[config.mk]
export PLATFORM = asap7
export DESIGN_NAME = acc_sequencer_flat
export DESIGN_NICKNAME = d
export VERILOG_FILES = /design/src/rtl/acc_sequencer_if.sv /design/src/rtl/acc_sequencer.sv /design/src/flat_wrapper.sv
export SDC_FILE = /design/constraint.sdc
export NUM_CORES = 1
export LEC_CHECK = 0
export ABC_CLOCK_PERIOD_IN_PS = 625
export BUFFER_PORTS_ARGS = -buffer_cell BUFx4_ASAP7_75t_R
export CAP_MARGIN = 20
export CORE_MARGIN = 1.2
export CORE_UTILIZATION = 52
export CORNER = TC
export CTS_CLUSTER_DIAMETER = 10
export DETAILED_ROUTE_END_ITERATION = 7
export GPL_TIMING_DRIVEN = 0
export HOLD_SLACK_MARGIN = 5.0
export MAX_ROUTING_LAYER = M5
export PLACE_DENSITY_LB_ADDON = 0.12
export REMOVE_ABC_BUFFERS = 1
export SETUP_SLACK_MARGIN = 2.0
export SYNTH_ARGS = -nofsm -noshare
export SYNTH_HDL_FRONTEND = slang
export SYNTH_SLANG_ARGS = --single-unit
[constraint.sdc]
# times in ps, capacitances in fF
create_clock -name clk -period 625 [get_ports clk]
set_clock_uncertainty 15 [all_clocks]
set_input_delay 31.25 -clock clk [delete_from_list [all_inputs] [get_ports clk]]
set_output_delay 31.25 -clock clk [all_outputs]
set_load 3 [all_outputs]
[src/rtl/acc_sequencer_if.sv]
// Handshake and result bundle for acc_sequencer: run control, sample stream and accumulator outputs.
interface acc_sequencer_if;
    logic       start;
    logic [3:0] len;
    logic       in_valid;
    logic [3:0] in_data;
    logic       in_ready;
    logic       busy;
    logic       done;
    logic       ack;
    logic [7:0] acc1_out;
    logic [7:0] acc2_out;
    logic [7:0] acc3_out;

    modport master (
        output start, len, in_valid, in_data, ack,
        input  in_ready, busy, done, acc1_out, acc2_out, acc3_out
    );

    modport slave (
        input  start, len, in_valid, in_data, ack,
        output in_ready, busy, done, acc1_out, acc2_out, acc3_out
    );
endinterface

[src/rtl/acc_sequencer.sv]
// Three-stage cascaded accumulator over a run of N 4-bit samples (IDLE/RUN/DONE handshake).
// Define ACC_SEQ_SAT_EN to make every accumulation stage saturate at 255 instead of wrapping.
module acc_sequencer (
    input  logic            clk,
    input  logic            reset,
    acc_sequencer_if.slave  bus
);

    typedef enum logic [1:0] {
        IDLE = 2'd0,
        RUN  = 2'd1,
        DONE = 2'd2
    } state_t;

    state_t     state_reg, state_next;
    logic [4:0] count_reg, count_next;
    logic [7:0] acc1_reg, acc1_next;
    logic [7:0] acc2_reg, acc2_next;
    logic [7:0] acc3_reg, acc3_next;

    logic       accept;
    logic [7:0] acc1_upd, acc2_upd, acc3_upd;

    function automatic logic [7:0] add8(input logic [7:0] a, input logic [7:0] b);
`ifdef ACC_SEQ_SAT_EN
        logic [8:0] sum;
        sum = {1'b0, a} + {1'b0, b};
        return sum[8] ? 8'hFF : sum[7:0];
`else
        return a + b;
`endif
    endfunction

    // Each stage consumes the already-updated (and, if enabled, saturated) value of the previous one.
    always_comb begin
        acc1_upd = add8(acc1_reg, {4'b0000, bus.in_data});
        acc2_upd = add8(acc2_reg, acc1_upd);
        acc3_upd = add8(add8(acc3_reg, acc1_upd), acc2_upd);
    end

    assign accept = bus.in_valid && (state_reg == RUN);

    always_ff @(posedge clk or negedge reset) begin
        if (!reset) begin
            state_reg <= IDLE;
            count_reg <= 5'd0;
            acc1_reg  <= 8'd0;
            acc2_reg  <= 8'd0;
            acc3_reg  <= 8'd0;
        end else begin
            state_reg <= state_next;
            count_reg <= count_next;
            acc1_reg  <= acc1_next;
            acc2_reg  <= acc2_next;
            acc3_reg  <= acc3_next;
        end
    end

    always_comb begin
        state_next = state_reg;
        count_next = count_reg;
        acc1_next  = acc1_reg;
        acc2_next  = acc2_reg;
        acc3_next  = acc3_reg;

        case (state_reg)
            IDLE: begin
                if (bus.start) begin
                    acc1_next  = 8'd0;
                    acc2_next  = 8'd0;
                    acc3_next  = 8'd0;
                    // A length of zero encodes a full run of 16 samples.
                    count_next = (bus.len == 4'd0) ? 5'd16 : {1'b0, bus.len};
                    state_next = RUN;
                end
            end
            RUN: begin
                if (accept) begin
                    acc1_next  = acc1_upd;
                    acc2_next  = acc2_upd;
                    acc3_next  = acc3_upd;
                    count_next = count_reg - 5'd1;
                    if (count_reg == 5'd1) begin
                        state_next = DONE;
                    end
                end
            end
            DONE: begin
                if (bus.ack) begin
                    state_next = IDLE;
                end
            end
            default: begin
                state_next = IDLE;
            end
        endcase
    end

    assign bus.in_ready = (state_reg == RUN);
    assign bus.busy     = (state_reg == RUN) || (state_reg == DONE);
    assign bus.done     = (state_reg == DONE);
    assign bus.acc1_out = acc1_reg;
    assign bus.acc2_out = acc2_reg;
    assign bus.acc3_out = acc3_reg;

endmodule

[src/flat_wrapper.sv]
// flat-port wrapper written by rule: the top's interface ports become plain ports
module acc_sequencer_flat 
  (clk, reset, bus_start, bus_len, bus_in_valid, bus_in_data, bus_ack, bus_in_ready, bus_busy, bus_done, bus_acc1_out, bus_acc2_out, bus_acc3_out);
  acc_sequencer_if bus_i ();
  input  logic clk;
  input  logic reset;
  input wire logic [$bits(bus_i.start)-1:0] bus_start;
  input wire logic [$bits(bus_i.len)-1:0] bus_len;
  input wire logic [$bits(bus_i.in_valid)-1:0] bus_in_valid;
  input wire logic [$bits(bus_i.in_data)-1:0] bus_in_data;
  input wire logic [$bits(bus_i.ack)-1:0] bus_ack;
  output wire logic [$bits(bus_i.in_ready)-1:0] bus_in_ready;
  output wire logic [$bits(bus_i.busy)-1:0] bus_busy;
  output wire logic [$bits(bus_i.done)-1:0] bus_done;
  output wire logic [$bits(bus_i.acc1_out)-1:0] bus_acc1_out;
  output wire logic [$bits(bus_i.acc2_out)-1:0] bus_acc2_out;
  output wire logic [$bits(bus_i.acc3_out)-1:0] bus_acc3_out;
  assign bus_i.start = bus_start;
  assign bus_i.len = bus_len;
  assign bus_i.in_valid = bus_in_valid;
  assign bus_i.in_data = bus_in_data;
  assign bus_i.ack = bus_ack;
  assign bus_in_ready = bus_i.in_ready;
  assign bus_busy = bus_i.busy;
  assign bus_done = bus_i.done;
  assign bus_acc1_out = bus_i.acc1_out;
  assign bus_acc2_out = bus_i.acc2_out;
  assign bus_acc3_out = bus_i.acc3_out;
  acc_sequencer u_core (.clk(clk), .reset(reset), .bus(bus_i));
endmodule
==> results.sh <==
export IMPL_final_cells=375
export IMPL_synth_distinct_cells=33
export IMPL_yosys_area_share_simple=0.0990
export IMPL_fin_util=0.694
export IMPL_fp_dieArea_um2=107
export IMPL_core_area_um2=59.6
export IMPL_hold_viol_final=0
export IMPL_min_path_type="in2reg"
export IMPL_outcome="finished with violations"
export IMPL_crit_path_max_incr_delay_ps=65
export IMPL_detail_route_antenna_nets=0
export IMPL_layout_nets=341
export IMPL_path_common_cell="FAx1"
export IMPL_cp_max_fo=3
export IMPL_place_hpwl_um=463
export IMPL_avgSynthCellArea_um2=0.140
export IMPL_cp_arrival_ps=652
export IMPL_cts_sinks=31
export IMPL_synth_comb_area_leader="compound AO/OA/AOI/OAI gates"
export IMPL_viasPerCell=6.55
export IMPL_die_w_um=10.4
export IMPL_syn_to_final_growth_pct=25.3
export IMPL_cts_buffer_depth=2
export IMPL_post_drt_wl_per_cell_um=1.64
export IMPL_rsz0062_at_grt="yes"
export IMPL_grt_pass1_vias=2329
export IMPL_endpoint_kind="flip-flop"
export IMPL_synth_seq_area_share=0.356
export IMPL_crit_family="adder cells"
export IMPL_grt_pass1_wl_um=1010
export IMPL_totalWireLength_um=615
export IMPL_crit_buf_inv=5
export IMPL_num_vias=2455
export IMPL_synth_area_um2=33.0
export IMPL_place_congestion=0.600
export IMPL_cts_buffers_inserted=5
export IMPL_grt_max_degree=32
export IMPL_synth_compound_area_frac=0.259
export IMPL_cts_tree="built"
export IMPL_synth_largest_area_cell="DFFASRHQNx1"
export IMPL_h_tree_depth=2
export IMPL_io_pins=40
export IMPL_first_pass_iters=3
export IMPL_drv_cap=0
export IMPL_start_util=0.554
export IMPL_crit_slowest_cell="DFFASRHQNx1"
export IMPL_holdPathStages=4
export IMPL_min_period_ps=633
export IMPL_critPathLaunchType="flip-flop"
export IMPL_crit_chain="INVx1 -> AND2x2 -> INVx2 -> FAx1 -> INVx1 -> FAx1 -> FAx1 -> INVx1 -> FAx1 -> INVx2 -> FAx1 -> XOR2x2 -> XNOR2x2 -> FAx1 -> XNOR2x2 -> XNOR2x2 -> AO21x1 -> OA21x2"
export IMPL_drt_iter0_markers=74
export IMPL_ys_warn_count=1
export IMPL_dpl_cell_area_um2=39.3
export IMPL_setup_viol=1
export IMPL_finalCritPeriodShare=1.01
export IMPL_slew_headroom=0.474
export IMPL_required_ps=644
export IMPL_drive_above_1_share=0.367
export IMPL_numPortBuffers=39
export IMPL_synthTopCellsByArea="DFFASRHQNx1, XNOR2x2, FAx1, INVx1, AO21x1"
export IMPL_synthCells=235
export IMPL_mostFrequentLayoutCells="INVx1, BUFx4, DFFASRHQNx1, TIEHIx1, AO21x1"
export IMPL_antenna_cells=0
export IMPL_synthXorXnorAreaFrac=0.122
export IMPL_rr_worst_depth=18
export IMPL_synth_seq_cells=31
export IMPL_grt_overflow_total=0
export IMPL_violations="setup timing"
export IMPL_fmax_mhz=1580
export IMPL_final_cell_area_um2=41.3
export IMPL_crit_type="reg2reg"
export IMPL_final_common_cell="INVx1"
export IMPL_slew_viol_final=0
export IMPL_clkLatencyLatePin_ps=50
export IMPL_synthAdderAreaFrac=0.0822
export IMPL_rows=28
export IMPL_dp_cells=352
export IMPL_fp_dieH_um=10.4
export IMPL_synth_top_area_share=0.356
export IMPL_setup_ws_ps=-8.25
export IMPL_path_clk_slew_ps=29
export IMPL_clockRootBuffer="BUFx2"
export IMPL_tightest_slew_ps=168
export IMPL_hold_ws_ps=8.84
export IMPL_gr_usage_all_layers=0.0921
export IMPL_drc_errors=0
export IMPL_path_depth=18
## metal layers
layer | up-vias | track usage | part of all wire | wire length [µm]
M7 | - | - | 0 | 0
M6 | 0 | - | 0 | 0
M5 | 0 | 0.0245 | 0.037 | 23
M4 | 24 | 0.0181 | 0.068 | 42
M3 | 117 | 0.148 | 0.51 | 311
M2 | 1403 | 0.153 | 0.39 | 238
M1 | 911 | - | - | -
## metrics by stage
step                      setup slack (ps)  TNS (ps)
after global routing                 -30.9     -30.9
final                                -8.25     -8.25
after floorplan                      -26.6     -26.6
after CTS                            -15.9     -15.9
after detailed placement             -53.9     -76.1
after global placement               -51.5     -72.8
## area by class of cell
type / count / area, µm²
clock buffers: 8 / 0.787
multi-input cells: 149 / 18.5
well taps: 56 / 1.63
tie cells: 31 / 1.36
flip-flops and latches: 31 / 11.8
fillers: 324 / 18.3
repair buffers: 54 / 5.19
inverters: 46 / 2.08
## logic make-up (layout without fill, tap and decap cells)
group                      Yosys count  in the layout
AOI/OAI and AO/OA                   75             75
DFF                                 31             31
other                                1             31
xor gates and xnor gates            25             25
buffers and inverters               54            108
adders and majority gates           15             15
and+or+nand+nor                     34             34
## synthesized netlist by cell type, drive strengths merged
library cell,instances
INV,46
DFFASRHQN,31
AO21,20
XNOR2,18
AO32,14
OAI22,12
FA,10
OAI21,10
AND2,8
BUF,8
OA21,8
AND3,7
XOR2,7
MAJ,5
NAND2,5
OA211,4
NOR2,3
OR2,3
AO22,2
AOI21,2
AOI22,2
NOR3,2
OR4,2
AND4,1
AND5,1
AOI211,1
NAND3,1
OR3,1
TIEHI,1
## tightest hold or removal path: cells and delay by family
family / cells / cell delay, ps
AOI/OAI and AO/OA: 2 / 31
buffers and inverters: 2 / 29
## worst paths after layout
| kind | slack, ps | end | start |
|---|---|---|---|
| worst min-delay path | 9 | u_core.count_reg[1] | bus_len[1] |
| worst max-delay path | -8 | u_core.bus.acc3_out[6] | u_core.bus.acc1_out[0] |
| min in group asynchronous | 20 | u_core.bus.acc1_out[0] | reset |
| worst max register to register | -8 | u_core.bus.acc3_out[6] | u_core.bus.acc1_out[0] |
| worst min register to register | 41 | u_core.bus.acc1_out[7] | u_core.bus.acc1_out[7] |
| max in group asynchronous | 542 | u_core.bus.acc2_out[6] | reset |
## what timing repair did
action | in CTS | in global routing
endpoints found under the setup margin | 3 | 2
hold buffers | 7 | 0
hold endpoints to repair | 39 | 0
pin swaps | 5 | 4
setup buffers | 6 | 2
resized for setup | 1 | 0
Power is left out: the tool's default activity adds up to more than one toggle a clock period on the data nets, which glitch-free logic cannot reach.
